$ cat config.mk
export PLATFORM = ihp-sg13g2
export DESIGN_NAME = adc_sample_ctrl
export DESIGN_NICKNAME = d
export VERILOG_FILES = /design/src/rtl/adc_pkg.sv /design/src/rtl/adc_period_timer.sv /design/src/rtl/adc_sample_ctrl.sv
export SDC_FILE = /design/constraint.sdc
export NUM_CORES = 1
export LEC_CHECK = 0
export BUFFER_PORTS_ARGS = -buffer_cell sg13g2_buf_2
export CAP_MARGIN = 20
export CORE_ASPECT_RATIO = 0.6
export CORE_UTILIZATION = 50
export CTS_CLUSTER_SIZE = 8
export DETAILED_ROUTE_END_ITERATION = 12
export GPL_TIMING_DRIVEN = 0
export PLACE_DENSITY = 0.74
export REMOVE_ABC_BUFFERS = 1
export SYNTH_ARGS = -nofsm -noshare
export SYNTH_HDL_FRONTEND = slang
export SYNTH_HIERARCHICAL = 1
export SYNTH_SLANG_ARGS = --single-unit
$ cat constraint.sdc
create_clock -name clk -period 4.8 [get_ports clk]
set_clock_uncertainty 0.15 [all_clocks]
set_input_delay 0.48 -clock clk [delete_from_list [all_inputs] [get_ports clk]]
set_output_delay 0.48 -clock clk [all_outputs]
set_load 0.05 [all_outputs]
$ cat src/rtl/adc_pkg.sv
// Shared types and sizing helpers for the ADC sample controller.
package adc_pkg;

  localparam int unsigned RESULT_W = 8;

  typedef enum logic [1:0] {
    ST_IDLE,
    ST_CONVERT,
    ST_ACCUM,
    ST_PRESENT
  } adc_ctrl_state_t;

  // Bits needed to hold a counter running 0..n-1 (at least one bit).
  function automatic int unsigned cnt_width(input int unsigned n);
    return (n <= 2) ? 1 : $clog2(n);
  endfunction

endpackage

$ cat src/rtl/adc_period_timer.sv
// Run-gated modulo-PERIOD counter; tick_c marks the last count of each period.
module adc_period_timer
  import adc_pkg::*;
#(
  parameter int unsigned PERIOD = 500000
) (
  input  logic clk,
  input  logic reset_n,
  input  logic run,
  output logic tick_c
);

  localparam int unsigned CW = cnt_width(PERIOD);
  localparam logic [CW-1:0] LAST = CW'(PERIOD - 1);

  logic [CW-1:0] count;

  always_ff @(posedge clk or negedge reset_n) begin
    if (!reset_n)           count <= '0;
    else if (!run)          count <= '0;
    else if (count == LAST) count <= '0;
    else                    count <= count + CW'(1);
  end

  assign tick_c = run && (count == LAST);

endmodule

$ cat src/rtl/adc_sample_ctrl.sv
// Periodic SAR conversion scheduler with box-car averaging and valid/ready output.
// Optional ADC_MIN_MAX_EN adds per-window min/max outputs.
module adc_sample_ctrl
  import adc_pkg::*;
#(
  parameter int unsigned WIDTH         = RESULT_W,
  parameter int unsigned AVG_LOG2      = 2,
  parameter int unsigned SAMPLE_PERIOD = 500000,
  parameter int unsigned CONV_TIMEOUT  = 1200000
) (
  input  logic             clk,
  input  logic             reset_n,
  input  logic             run,
  input  logic             conv_done,
  input  logic [WIDTH-1:0] conv_result,
  output logic             conv_enable,
  output logic [WIDTH-1:0] avg_data,
  output logic             avg_valid,
  input  logic             avg_ready,
  output logic             overrun,
  output logic             timeout,
  input  logic             clr_status
`ifdef ADC_MIN_MAX_EN
  ,
  output logic [WIDTH-1:0] win_min,
  output logic [WIDTH-1:0] win_max
`endif
);

  localparam int unsigned ACC_W = WIDTH + AVG_LOG2;
  localparam int unsigned CNT_W = (AVG_LOG2 == 0) ? 1 : AVG_LOG2;
  localparam int unsigned TMO_W = cnt_width(CONV_TIMEOUT);
  localparam logic [CNT_W-1:0] LAST_CNT = CNT_W'((32'd1 << AVG_LOG2) - 32'd1);
  localparam logic [TMO_W-1:0] TMO_LAST = TMO_W'(CONV_TIMEOUT - 1);

  adc_ctrl_state_t  state, state_d;
  logic             tick_c;
  logic             conv_enable_d, avg_valid_d, overrun_d, timeout_d;
  logic [WIDTH-1:0] result, result_d, avg_data_d;
  logic [ACC_W-1:0] acc, acc_d, sum;
  logic [CNT_W-1:0] count, count_d;
  logic [TMO_W-1:0] tmo_cnt, tmo_cnt_d;
`ifdef ADC_MIN_MAX_EN
  logic [WIDTH-1:0] mn_run, mx_run, mn_run_d, mx_run_d, mn_new, mx_new;
  logic [WIDTH-1:0] win_min_d, win_max_d;
`endif

  adc_period_timer #(.PERIOD(SAMPLE_PERIOD)) u_timer (
    .clk     (clk),
    .reset_n (reset_n),
    .run     (run),
    .tick_c  (tick_c)
  );

  // Next-state and next-output logic.
  always_comb begin
    state_d       = state;
    conv_enable_d = conv_enable;
    result_d      = result;
    acc_d         = acc;
    count_d       = count;
    tmo_cnt_d     = tmo_cnt;
    avg_data_d    = avg_data;
    avg_valid_d   = avg_valid;
    overrun_d     = overrun & ~clr_status;
    timeout_d     = timeout & ~clr_status;
    sum           = acc + ACC_W'(result);
`ifdef ADC_MIN_MAX_EN
    mn_run_d  = mn_run;
    mx_run_d  = mx_run;
    win_min_d = win_min;
    win_max_d = win_max;
    mn_new    = (count == '0 || result < mn_run) ? result : mn_run;
    mx_new    = (count == '0 || result > mx_run) ? result : mx_run;
`endif

    // Set beats clear; skipped slots are not queued.
    if (tick_c && state != ST_IDLE) overrun_d = 1'b1;

    case (state)
      ST_IDLE: begin
        if (tick_c) begin
          state_d       = ST_CONVERT;
          conv_enable_d = 1'b1;
          tmo_cnt_d     = '0;
        end
      end
      ST_CONVERT: begin
        if (conv_done) begin
          result_d      = conv_result;
          conv_enable_d = 1'b0;
          state_d       = ST_ACCUM;
        end else if (tmo_cnt == TMO_LAST) begin
          timeout_d     = 1'b1;
          conv_enable_d = 1'b0;
          acc_d         = '0;
          count_d       = '0;
          state_d       = ST_IDLE;
        end else begin
          tmo_cnt_d = tmo_cnt + TMO_W'(1);
        end
      end
      ST_ACCUM: begin
        if (count == LAST_CNT) begin
          avg_data_d  = WIDTH'(sum >> AVG_LOG2);
          avg_valid_d = 1'b1;
          acc_d       = '0;
          count_d     = '0;
          state_d     = ST_PRESENT;
`ifdef ADC_MIN_MAX_EN
          win_min_d = mn_new;
          win_max_d = mx_new;
`endif
        end else begin
          acc_d   = sum;
          count_d = count + CNT_W'(1);
          state_d = ST_IDLE;
`ifdef ADC_MIN_MAX_EN
          mn_run_d = mn_new;
          mx_run_d = mx_new;
`endif
        end
      end
      ST_PRESENT: begin
        if (avg_ready) begin
          avg_valid_d = 1'b0;
          state_d     = ST_IDLE;
        end
      end
      default: state_d = ST_IDLE;
    endcase
  end

  // State and output registers.
  always_ff @(posedge clk or negedge reset_n) begin
    if (!reset_n) begin
      state       <= ST_IDLE;
      conv_enable <= 1'b0;
      result      <= '0;
      acc         <= '0;
      count       <= '0;
      tmo_cnt     <= '0;
      avg_data    <= '0;
      avg_valid   <= 1'b0;
      overrun     <= 1'b0;
      timeout     <= 1'b0;
`ifdef ADC_MIN_MAX_EN
      mn_run  <= '0;
      mx_run  <= '0;
      win_min <= '0;
      win_max <= '0;
`endif
    end else begin
      state       <= state_d;
      conv_enable <= conv_enable_d;
      result      <= result_d;
      acc         <= acc_d;
      count       <= count_d;
      tmo_cnt     <= tmo_cnt_d;
      avg_data    <= avg_data_d;
      avg_valid   <= avg_valid_d;
      overrun     <= overrun_d;
      timeout     <= timeout_d;
`ifdef ADC_MIN_MAX_EN
      mn_run  <= mn_run_d;
      mx_run  <= mx_run_d;
      win_min <= win_min_d;
      win_max <= win_max_d;
`endif
    end
  end

endmodule

==> results of run 1 <==
==> cells by family (layout without fill, tap and decap cells) <==
family,Yosys count,after routing,share of synthesized area
flops,74,74,0.481
xor+xnor,43,43,0.0829
compound gates,82,82,0.110
buf+inv,43,107,0.0429
simple gates,209,209,0.250
mux,14,14,0.0337
==> power by group <==
part / switching, W / total, W / internal, W
clock network: 0.000211 / 0.000713 / 0.000502
logic: 0.0000552 / 0.0000906 / 0.0000354
registers: 0.0000175 / 0.000881 / 0.000863
total: 0.000283 / 0.00168 / 0.00140
==> final cells by class <==
class	instances	area (sq um)	share of cell area
clock buffers	17	749	0.0870
multi-input cells	348	3580	0.416
inverters	20	109	0.0126
flip-flops and latches	74	3630	0.421
clock inverters	6	32.7	0.00379
repair buffers	64	510	0.0592
==> state kept, by name (all words and copies together), names as in the netlist <==
name	flops
avg_valid	1
result	8
tmo_cnt	21
overrun	1
conv_enable	1
timeout	1
avg_data	8
state	2
count	2
acc	10
u_timer/count	19
==> routing by layer <==
layer	vias to the layer above	wire, um	track usage
Metal4	4	368	0
Metal2	1591	6800	0.177
Metal3	74	6690	0.134
Metal1	1776	-	-
Metal5	-	7	0
==> path summary, 6_finish.rpt <==
check | slack, ns | to | start | depth (start not counted)
worst min-delay path | 0.13 | avg_data[5]$_DFFE_PN0P_ | avg_data[5]$_DFFE_PN0P_ | 2
worst min register to register | 0.13 | avg_data[5]$_DFFE_PN0P_ | avg_data[5]$_DFFE_PN0P_ | 2
max in group asynchronous | 3.50 | result[3]$_DFFE_PN0P_ | reset_n | 4
worst max register to register | 2.56 | tmo_cnt[18]$_DFFE_PN0P_ | u_timer/count[0]$_DFF_PN0_ | 10
min in group asynchronous | 0.43 | result[4]$_DFFE_PN0P_ | reset_n | 2
worst max-delay path | 2.56 | tmo_cnt[18]$_DFFE_PN0P_ | u_timer/count[0]$_DFF_PN0_ | 10
==> metrics by stage <==
step	instances	hold WS [ns]	area, sq um	total power, W	utilization
finish	529	0.132	8610	0.00168	0.601
global route	529	0.153	8610	0.00173	0.601
CTS	529	0.138	8610	0.00169	0.601
detailed placement	506	0.129	7830	0.000976	0.546
global placement	467	0.121	7540	0.000966	0.527
floorplan	442	0.121	7320	0.000940	-
==> placed cells by master (no fill, tap or decap), drive strengths merged, types with 12 or more instances in the layout <==
cell type and count:
a21o 14, a21oi 19, and2 12, buf 81, dfrbpq 74, inv 26
mux2 14, nand2 42, nand3 19, nor2 59, nor3 18, o21ai 41
xnor2 29, xor2 14
==> critical path, stage by stage, from the launching register on <==
cell and delay [ns]:
sg13g2_dfrbpq_1 0.23, sg13g2_and4_1 0.22, sg13g2_and2_1 0.14, sg13g2_nand4_1 0.18, sg13g2_nor2_1 0.27, sg13g2_nor2b_1 0.18
sg13g2_o21ai_1 0.16, sg13g2_nor3_2 0.21, sg13g2_nand4_1 0.18, sg13g2_nor3_1 0.11, sg13g2_a21o_1 0.09
==> results.sh, run 1 <==
export IMPL_portBuffers=25
export IMPL_grt_first_pass_wirelength_mm=22.6
export IMPL_cts_hold_fix_buffers=0
export IMPL_synth_most_common_cell="sg13g2_dfrbpq_1"
export IMPL_yosysWarningCount=4
export IMPL_powerDensity_nw_per_um2=196
export IMPL_filler_cell_count=727
export IMPL_detail_route_wirelength_mm=13.9
export IMPL_detailedPlacementHpwl_mm=10.4
export IMPL_floorplan_initialDensity=0.526
export IMPL_cts_root_to_sink_buffers=2
export IMPL_worst_pin_slew_ns=0.450
export IMPL_drtAntennaViolNets=0
export IMPL_fmax_mhz=446
export IMPL_cp_data_arrival_time_ns=2.27
export IMPL_status="complete, but fails checks"
export IMPL_number_of_max_fanout_violations_in_the_final_report=1
export IMPL_timing_critical_path_from_type="flip-flop"
export IMPL_clock_latency_ns=0.30
export IMPL_setup_slack_ns=2.56
export IMPL_commonest_cells_post_synth="sg13g2_dfrbpq_1, sg13g2_nor2_1, sg13g2_nand2_1"
export IMPL_violations="max-fanout violations"
export IMPL_critPathRequiredTime_ns=4.83
export IMPL_boundary_pins=26
export IMPL_post_cts_repair_setup_buffers=0
export IMPL_htree_num_levels=4
export IMPL_die_h_um=130
export IMPL_postSynthCellCount=465
export IMPL_netlist_top_cells_area="sg13g2_dfrbpq_1, sg13g2_nor2_1, sg13g2_xnor2_1"
export IMPL_tapcell_inserted=0
export IMPL_power_static_leakage_nw=412
export IMPL_grt_util_all_layers=0.0770
export IMPL_antenna_fix_cells=0
export IMPL_drc=0
export IMPL_die_w_um=193
export IMPL_via_count_of_the_first_global_routing_pass=3584
export IMPL_antenna_found_initial=0
export IMPL_synth_area_per_inst_sq_um=16.2
export IMPL_endpoint_kind="flip-flop"
export IMPL_setup_viol=0
export IMPL_grt_overflow=0
export IMPL_dpl_worst_slack_ns=2.58
export IMPL_grt_max_degree=17
export IMPL_tritoncts="built"
export IMPL_avgViaCountPerCell=6.51
export IMPL_rsz0062_at_grt="false"
export IMPL_critPathMaxFanout=5
export IMPL_hold_violations=0
export IMPL_post_synth_instance_area_sq_um=7530
export IMPL_final_min_clock_period_ns=2.24
export IMPL_clk_slew_on_worst_s_h_paths_ns=0.03
export IMPL_fp_coreArea_sq_um=14300
export IMPL_fraction_of_the_yosys_area_taken_by_sequential_cells=0.481
export IMPL_clockRootBuffer="sg13g2_buf_8"
export IMPL_tns_ns=0
export IMPL_num_rows=24
export IMPL_yosys_area_top_type="sg13g2_dfrbpq_1"
export IMPL_ratio_of_cells_with_drive_above_1_in_the_final_layout=0.0888
export IMPL_nNetsFinal=539
export IMPL_cts_resized_gates=0
export IMPL_most_frequently_used_flop_master_after_synthesis="sg13g2_dfrbpq_1"
export IMPL_timing_final_crit_share=0.467
export IMPL_report_final_slew_viol_count=0
export IMPL_ys_seq_elements=74
export IMPL_drt_pre_antenna_iters=4
export IMPL_floorplan_die_area_sq_um=25200
export IMPL_min_delay_path_class="reg2reg"
export IMPL_relSlewSlack=0.821
export IMPL_cts_sinks=74
export IMPL_synthDistinctLibCells=32
export IMPL_drv_max_cap_violation_count=0
export IMPL_num_vias=3445
export IMPL_routedWlPerCell_um=26.2
export IMPL_synth_top_cell_area_share=0.481
export IMPL_vdd_drop_max_v=0.00164
export IMPL_criticalPathCategory="reg2reg"
export IMPL_drt_iter0_markers=203
export IMPL_clock_buffer_count_from_cts=17
export IMPL_synth_to_layout_area_growth_pct=14.3
export IMPL_gp_routability_congestion=0.475
Note: power is estimated with default switching activity, not from simulation.
==> run 2: changes to the inputs <==
- PLACE_DENSITY: 0.74 -> 0.77
- clock period: 4.8 -> 1.9 ns (I/O delays scaled with it)
==> run 2 against run 1 <==
The run ends with max-fanout violations, negative setup slack unresolved. Maximum frequency is 16% higher. Hold slack worse by 0.10 ns. Critical path depth rose by 2. Setup slack got worse by 2.6 ns. Final cell count increased by 8.3%. Sequential share of layout area shrank 2.3 points. Sequential power grew to 2.5 times the previous value. Largest cell class is now multi-input combinational cells.
==> results.sh, run 2 (synthesis gave the netlist of run 1 again) <==
export IMPL_timing_final_crit_share=1.02
export IMPL_num_rows=24
export IMPL_design_power_total_w=0.00427
export IMPL_boundary_pins=26
export IMPL_worst_pin_slew_ns=0.437
export IMPL_die_h_um=130
export IMPL_clock_share_of_power=0.421
export IMPL_cp_num_buf_inv=2
export IMPL_relSlewSlack=0.826
export IMPL_comb_power_share=0.058
export IMPL_worst_hold_slack_ns=0.0277
export IMPL_wirelength_metal2_mm=7.19
export IMPL_clk_slew_on_worst_s_h_paths_ns=0.03
export IMPL_routedWlPerCell_um=25.0
export IMPL_sequential_power_share=0.521
export IMPL_grt_overflow=0
export IMPL_grt_first_pass_wirelength_mm=22.4
export IMPL_p_sw_w=0.000721
export IMPL_largest_register_ffs=21
export IMPL_fmax_mhz=518
export IMPL_layout_commonest_cell="sg13g2_dfrbpq_1"
export IMPL_final_min_clock_period_ns=1.93
export IMPL_post_place_cells=506
export IMPL_die_w_um=193
export IMPL_clock_latency_ns=0.29
export IMPL_htree_num_levels=4
export IMPL_reg2regPathDepth=12
export IMPL_metal3RoutedLength_mm=6.70
export IMPL_vdd_drop_max_v=0.0114
export IMPL_violations="max-fanout violations, negative setup slack"
export IMPL_drtAntennaViolNets=0
export IMPL_filler_cell_count=692
export IMPL_drt_pre_antenna_iters=4
export IMPL_area_sequential_sq_um=3640
export IMPL_floorplan_initialDensity=0.526
export IMPL_drc=0
export IMPL_cts_root_to_sink_buffers=2
export IMPL_largest_regs="tmo_cnt x21, u_timer/count x19, acc x10"
export IMPL_portBuffers=25
export IMPL_critPathMaxFanout=4
export IMPL_critPathRequiredTime_ns=1.92
export IMPL_setup_viol=1
export IMPL_tapcell_inserted=0
export IMPL_report_final_slew_viol_count=0
export IMPL_worstReg2RegEnd="tmo_cnt[18]$_DFFE_PN0P_"
export IMPL_critPathSlowestCell="sg13g2_dfrbpq_2"
export IMPL_min_delay_path_class="in2reg"
export IMPL_worstPathCellList="nand3_1 -> nor4_2 -> nand4_1 -> buf_2 -> nor2_2 -> nor2b_2 -> o21ai_1 -> buf_4 -> nor3_2 -> nand4_1 -> nor3_1 -> a21o_1"
export IMPL_critical_path_reg2reg_startpoint="u_timer/count[15]$_DFF_PN0_"
export IMPL_rsz0062_at_grt="true"
export IMPL_via_count_of_the_first_global_routing_pass=3652
export IMPL_number_of_max_fanout_violations_in_the_final_report=1
export IMPL_p_int_w=0.00355
export IMPL_detailedPlacementHpwl_mm=9.88
export IMPL_nNetsFinal=583
export IMPL_dpl_worst_slack_ns=-0.268
export IMPL_final_cell_mix="sg13g2_dfrbpq_1, sg13g2_buf_1, sg13g2_nor2_1"
export IMPL_p_sw_frac=0.169
export IMPL_clockRootBuffer="sg13g2_buf_8"
export IMPL_antenna_found_initial=0
export IMPL_power_static_leakage_nw=389
export IMPL_powerDensity_nw_per_um2=468
export IMPL_drt_iter0_markers=285
export IMPL_timing_critical_path_from_type="flip-flop"
export IMPL_antenna_fix_cells=0
export IMPL_fp_coreArea_sq_um=14300
export IMPL_cpMostUsedCell="sg13g2_nand4_1"
export IMPL_floorplan_die_area_sq_um=25200
export IMPL_cp_num_cells=12
export IMPL_drv_max_cap_violation_count=0
export IMPL_detail_route_wirelength_mm=14.3
export IMPL_ratio_of_cells_with_drive_above_1_in_the_final_layout=0.124
export IMPL_hold_violations=0
export IMPL_cts_sinks=74
export IMPL_gp_routability_congestion=0.475
export IMPL_synth_to_layout_area_growth_pct=21.2
export IMPL_avgViaCountPerCell=6.37
export IMPL_endpoint_kind="flip-flop"
export IMPL_registers_top_by_ff_count="tmo_cnt"
export IMPL_setup_reg_to_reg_worst_slack_ns=-0.03
export IMPL_grt_max_degree=17
export IMPL_route_metal4_wl_um=445
export IMPL_multi_input_logic_area_sq_um=3660
export IMPL_final_instance_count_excl_fill=573
export IMPL_clock_buffer_count_from_cts=17
export IMPL_timing_critical_path_slowest_cell_delay_ns=0.19
export IMPL_worst_setup_path_endpoint="tmo_cnt[18]$_DFFE_PN0P_"
export IMPL_num_vias=3648
export IMPL_criticalPathCategory="reg2reg"
export IMPL_tritoncts="built"
export IMPL_status="complete, but fails checks"
export IMPL_grt_util_all_layers=0.0754
export IMPL_setup_crit_start="u_timer/count[15]$_DFF_PN0_"
export IMPL_setup_slack_ns=-0.0299
export IMPL_worst_path_dominant_cell_family="simple AND/OR/NAND/NOR gates"
export IMPL_cp_data_arrival_time_ns=1.95
==> run 2: how the worst min path moves through the flow <==
stage / slack, ns / end / cells after the start / startpoint
2_1_floorplan: 0.12 / count[1]$_DFFE_PN0P_ / 2 / count[1]$_DFFE_PN0P_
3_3_place_gp: 0.12 / avg_data[1]$_DFFE_PN0P_ / 2 / avg_data[1]$_DFFE_PN0P_
3_5_place_dp: 0.12 / avg_data[3]$_DFFE_PN0P_ / 2 / avg_data[3]$_DFFE_PN0P_
4_1_cts: 0.03 / timeout$_DFF_PN0_ / 3 / conv_done
5_1_grt: 0.03 / timeout$_DFF_PN0_ / 3 / conv_done
6_report: 0.03 / timeout$_DFF_PN0_ / 3 / conv_done
==> run 2: stage by stage <==
step / area, sq um / utilization / TNS [ns]
floorplan: 7320 / - / -0.0517
global placement: 7540 / 0.527 / -9.45
detailed placement: 7830 / 0.546 / -2.36
CTS: 8940 / 0.624 / 0
global route: 9130 / 0.637 / -1.99
finish: 9130 / 0.637 / -0.0299
==> run 2: routing by layer <==
layer,up-vias,GRT usage,part of all wire
Metal1,1869,-,-
Metal2,1681,0.173,0.50
Metal3,98,0.131,0.47
Metal4,0,0.00121,0.031
Metal5,-,0,0
==> run 2: power by group through the flow <==
stage | combinational (W) | sequential (W) | clock (W)
2_1_floorplan | 0.000130 | 0.00224 | 0
3_3_place_gp | 0.000187 | 0.00225 | 0
3_5_place_dp | 0.000226 | 0.00224 | 0
4_1_cts | 0.000243 | 0.00222 | 0.00182
5_1_grt | 0.000271 | 0.00223 | 0.00189
6_report | 0.000249 | 0.00222 | 0.00180
==> run 2: tightest hold or removal path, delay by kind of cell <==
family	cells	cell delay, ns
buffers and inverters	1	0.06
AOI/OAI and AO/OA	1	0.12
and+or+nand+nor	1	0.06
==> run 2: cell type report <==
cell class | instances | share of cell area
multi-input cells | 348 | 0.401
clock buffers | 17 | 0.0821
inverters | 20 | 0.0119
clock inverters | 6 | 0.00358
flip-flops and latches | 74 | 0.398
repair buffers | 108 | 0.103
==> run 2: timing repair <==
action                                 in CTS  in global routing
endpoints found under the hold margin      12                  0
setup endpoints to repair                  19                 34
setup buffers                              17                 16
gates cloned                                0                  0
pin swaps                                   6                 12
gates resized for setup                     3                 16
hold buffers                               11                  0
==> run 3: changes to the inputs <==
- PLACE_DENSITY: 0.77 -> 0.72
- clock period: 1.9 -> 1.6 ns (I/O delays scaled with it)
==> run 3 against run 2 <==
Final cell count is 4.2% higher. Design area rose by 3.4%. The run still ends with max-fanout violations, negative setup slack unresolved. Clock power is 18% higher.
==> results.sh, run 3 (synthesis gave the netlist of run 1 again) <==
export IMPL_status="complete, but fails checks"
export IMPL_violations="max-fanout violations, negative setup slack"
export IMPL_worstReg2RegEnd="tmo_cnt[11]$_DFFE_PN0P_"
export IMPL_detailedPlacementHpwl_mm=10.1
export IMPL_fp_coreArea_sq_um=14300
export IMPL_critical_path_reg2reg_startpoint="u_timer/count[15]$_DFF_PN0_"
export IMPL_drv_max_cap_violation_count=0
export IMPL_boundary_pins=26
export IMPL_drtAntennaViolNets=0
export IMPL_antenna_found_initial=0
export IMPL_critPathRequiredTime_ns=1.62
export IMPL_layout_commonest_cell="sg13g2_buf_1"
export IMPL_powerDensity_nw_per_um2=537
export IMPL_hold_violations=0
export IMPL_clock_latency_ns=0.30
export IMPL_registers_top_by_ff_count="tmo_cnt"
export IMPL_avgViaCountPerCell=6.19
export IMPL_critPathMaxFanout=4
export IMPL_final_cell_mix="sg13g2_buf_1, sg13g2_dfrbpq_1, sg13g2_nor2_1"
export IMPL_die_h_um=130
export IMPL_rsz0062_at_grt="true"
export IMPL_cts_root_to_sink_buffers=2
export IMPL_worst_hold_slack_ns=0.0167
export IMPL_ratio_of_cells_with_drive_above_1_in_the_final_layout=0.164
export IMPL_floorplan_initialDensity=0.526
export IMPL_detail_route_wirelength_mm=14.7
export IMPL_cp_num_buf_inv=3
export IMPL_die_w_um=193
export IMPL_final_min_clock_period_ns=1.87
export IMPL_tapcell_inserted=0
export IMPL_relSlewSlack=0.876
export IMPL_grt_util_all_layers=0.0801
export IMPL_grt_first_pass_wirelength_mm=23.7
export IMPL_routedWlPerCell_um=24.6
export IMPL_floorplan_die_area_sq_um=25200
export IMPL_cts_sinks=74
export IMPL_critPathSlowestCell="sg13g2_dfrbpq_2"
export IMPL_power_static_leakage_nw=374
export IMPL_drt_iter0_markers=217
export IMPL_number_of_max_fanout_violations_in_the_final_report=1
export IMPL_filler_cell_count=676
export IMPL_criticalPathCategory="reg2reg"
export IMPL_timing_hold_worst_start="conv_done"
export IMPL_clk_slew_on_worst_s_h_paths_ns=0.03
export IMPL_nNetsFinal=607
export IMPL_worst_pin_slew_ns=0.311
export IMPL_drt_pre_antenna_iters=4
export IMPL_clockRootBuffer="sg13g2_buf_8"
export IMPL_endpoint_kind="flip-flop"
export IMPL_hold_path_end="timeout$_DFF_PN0_"
export IMPL_tritoncts="built"
export IMPL_timing_critical_path_slowest_cell_delay_ns=0.20
export IMPL_drc=0
export IMPL_report_final_slew_viol_count=0
export IMPL_antenna_fix_cells=0
export IMPL_gp_routability_congestion=0.470
export IMPL_worstPathCellList="nand3_1 -> nor4_2 -> nand4_1 -> buf_2 -> nor2_2 -> nor2b_2 -> o21ai_1 -> buf_4 -> buf_4 -> nor2_2 -> nand4_1 -> xor2_1 -> nor2_1"
export IMPL_setup_slack_ns=-0.270
export IMPL_vdd_drop_max_v=0.00790
export IMPL_clock_buffer_count_from_cts=17
export IMPL_num_vias=3698
export IMPL_num_rows=24
export IMPL_largest_regs="tmo_cnt x21, u_timer/count x19, acc x10"
export IMPL_setup_viol=19
export IMPL_htree_num_levels=4
export IMPL_whs_path_depth=3
export IMPL_worst_path_dominant_cell_family="simple AND/OR/NAND/NOR gates"
export IMPL_min_delay_path_class="in2reg"
export IMPL_timing_final_crit_share=1.17
export IMPL_cp_data_arrival_time_ns=1.89
export IMPL_fmax_mhz=535
export IMPL_reg2regPathDepth=13
export IMPL_via_count_of_the_first_global_routing_pass=3863
export IMPL_grt_overflow=0
export IMPL_portBuffers=25
export IMPL_setup_reg_to_reg_worst_slack_ns=-0.27
export IMPL_largest_register_ffs=21
export IMPL_timing_critical_path_from_type="flip-flop"
export IMPL_synth_to_layout_area_growth_pct=25.3
export IMPL_post_route_util=0.659
export IMPL_grt_max_degree=17
run 3: final cells by class:
type	instances	area (sq um)	share of cell area
clock buffers	17	749	0.0794
clock inverters	6	32.7	0.00346
inverters	20	112	0.0119
multi-input cells	348	3700	0.392
flip-flops and latches	74	3640	0.386
repair buffers	132	1200	0.128
run 3: metal layers:
layer	track usage	routed length, um	part of all wire	up-vias
Metal3	0.142	6930	0.47	79
Metal5	0	0	0	-
Metal1	-	-	-	1914
Metal2	0.181	7420	0.50	1705
Metal4	0.000345	346	0.024	0
run 3: worst max path at each step:
stage | startpoint | endpoint | slack (ns) | cells past startpoint
finish | u_timer/count[15]$_DFF_PN0_ | tmo_cnt[11]$_DFFE_PN0P_ | -0.27 | 13
global route | u_timer/count[15]$_DFF_PN0_ | tmo_cnt[20]$_DFFE_PN0P_ | -0.40 | 13
CTS | u_timer/count[1]$_DFF_PN0_ | tmo_cnt[17]$_DFFE_PN0P_ | -0.16 | 13
detailed placement | u_timer/count[0]$_DFF_PN0_ | tmo_cnt[18]$_DFFE_PN0P_ | -0.57 | 10
global placement | u_timer/count[0]$_DFF_PN0_ | tmo_cnt[18]$_DFFE_PN0P_ | -0.92 | 8
floorplan | u_timer/count[0]$_DFF_PN0_ | tmo_cnt[18]$_DFFE_PN0P_ | -0.35 | 8
run 3: through the flow:
| step | std cells | cell area (sq um) | setup TNS, ns | power, W | setup slack [ns] |
|---|---|---|---|---|---|
| floorplan | 442 | 7320 | -4.54 | 0.00282 | -0.352 |
| global placement | 467 | 7540 | -19.44 | 0.00290 | -0.919 |
| detailed placement | 507 | 7830 | -11.20 | 0.00293 | -0.571 |
| CTS | 587 | 9280 | -2.16 | 0.00509 | -0.164 |
| global route | 597 | 9440 | -6.30 | 0.00520 | -0.399 |
| finish | 597 | 9440 | -3.52 | 0.00507 | -0.270 |
run 3: report_power, final:
| group | total [W] | switching [W] | internal [W] |
|---|---|---|---|
| logic | 0.000300 | 0.000173 | 0.000127 |
| registers | 0.00264 | 0.0000489 | 0.00259 |
| clock network | 0.00213 | 0.000624 | 0.00151 |
| total | 0.00507 | 0.000846 | 0.00422 |
run 3: worst register-to-register path, stage by stage (launching register included):
cell and delay, ns:
sg13g2_dfrbpq_2 0.20, sg13g2_nand3_1 0.12, sg13g2_nor4_2 0.17, sg13g2_nand4_1 0.12, sg13g2_buf_2 0.12, sg13g2_nor2_2 0.08
sg13g2_nor2b_2 0.13, sg13g2_o21ai_1 0.07, sg13g2_buf_4 0.10, sg13g2_buf_4 0.07, sg13g2_nor2_2 0.10, sg13g2_nand4_1 0.13
sg13g2_xor2_1 0.13, sg13g2_nor2_1 0.06
run 3: timing repair:
action                                  4_1_cts  5_1_grt
resized for setup                            29       22
hold buffers                                 11        0
setup buffers                                76       25
pin swaps                                    18       20
endpoints found under the hold margin        18        0
endpoints found under the setup margin       39       51
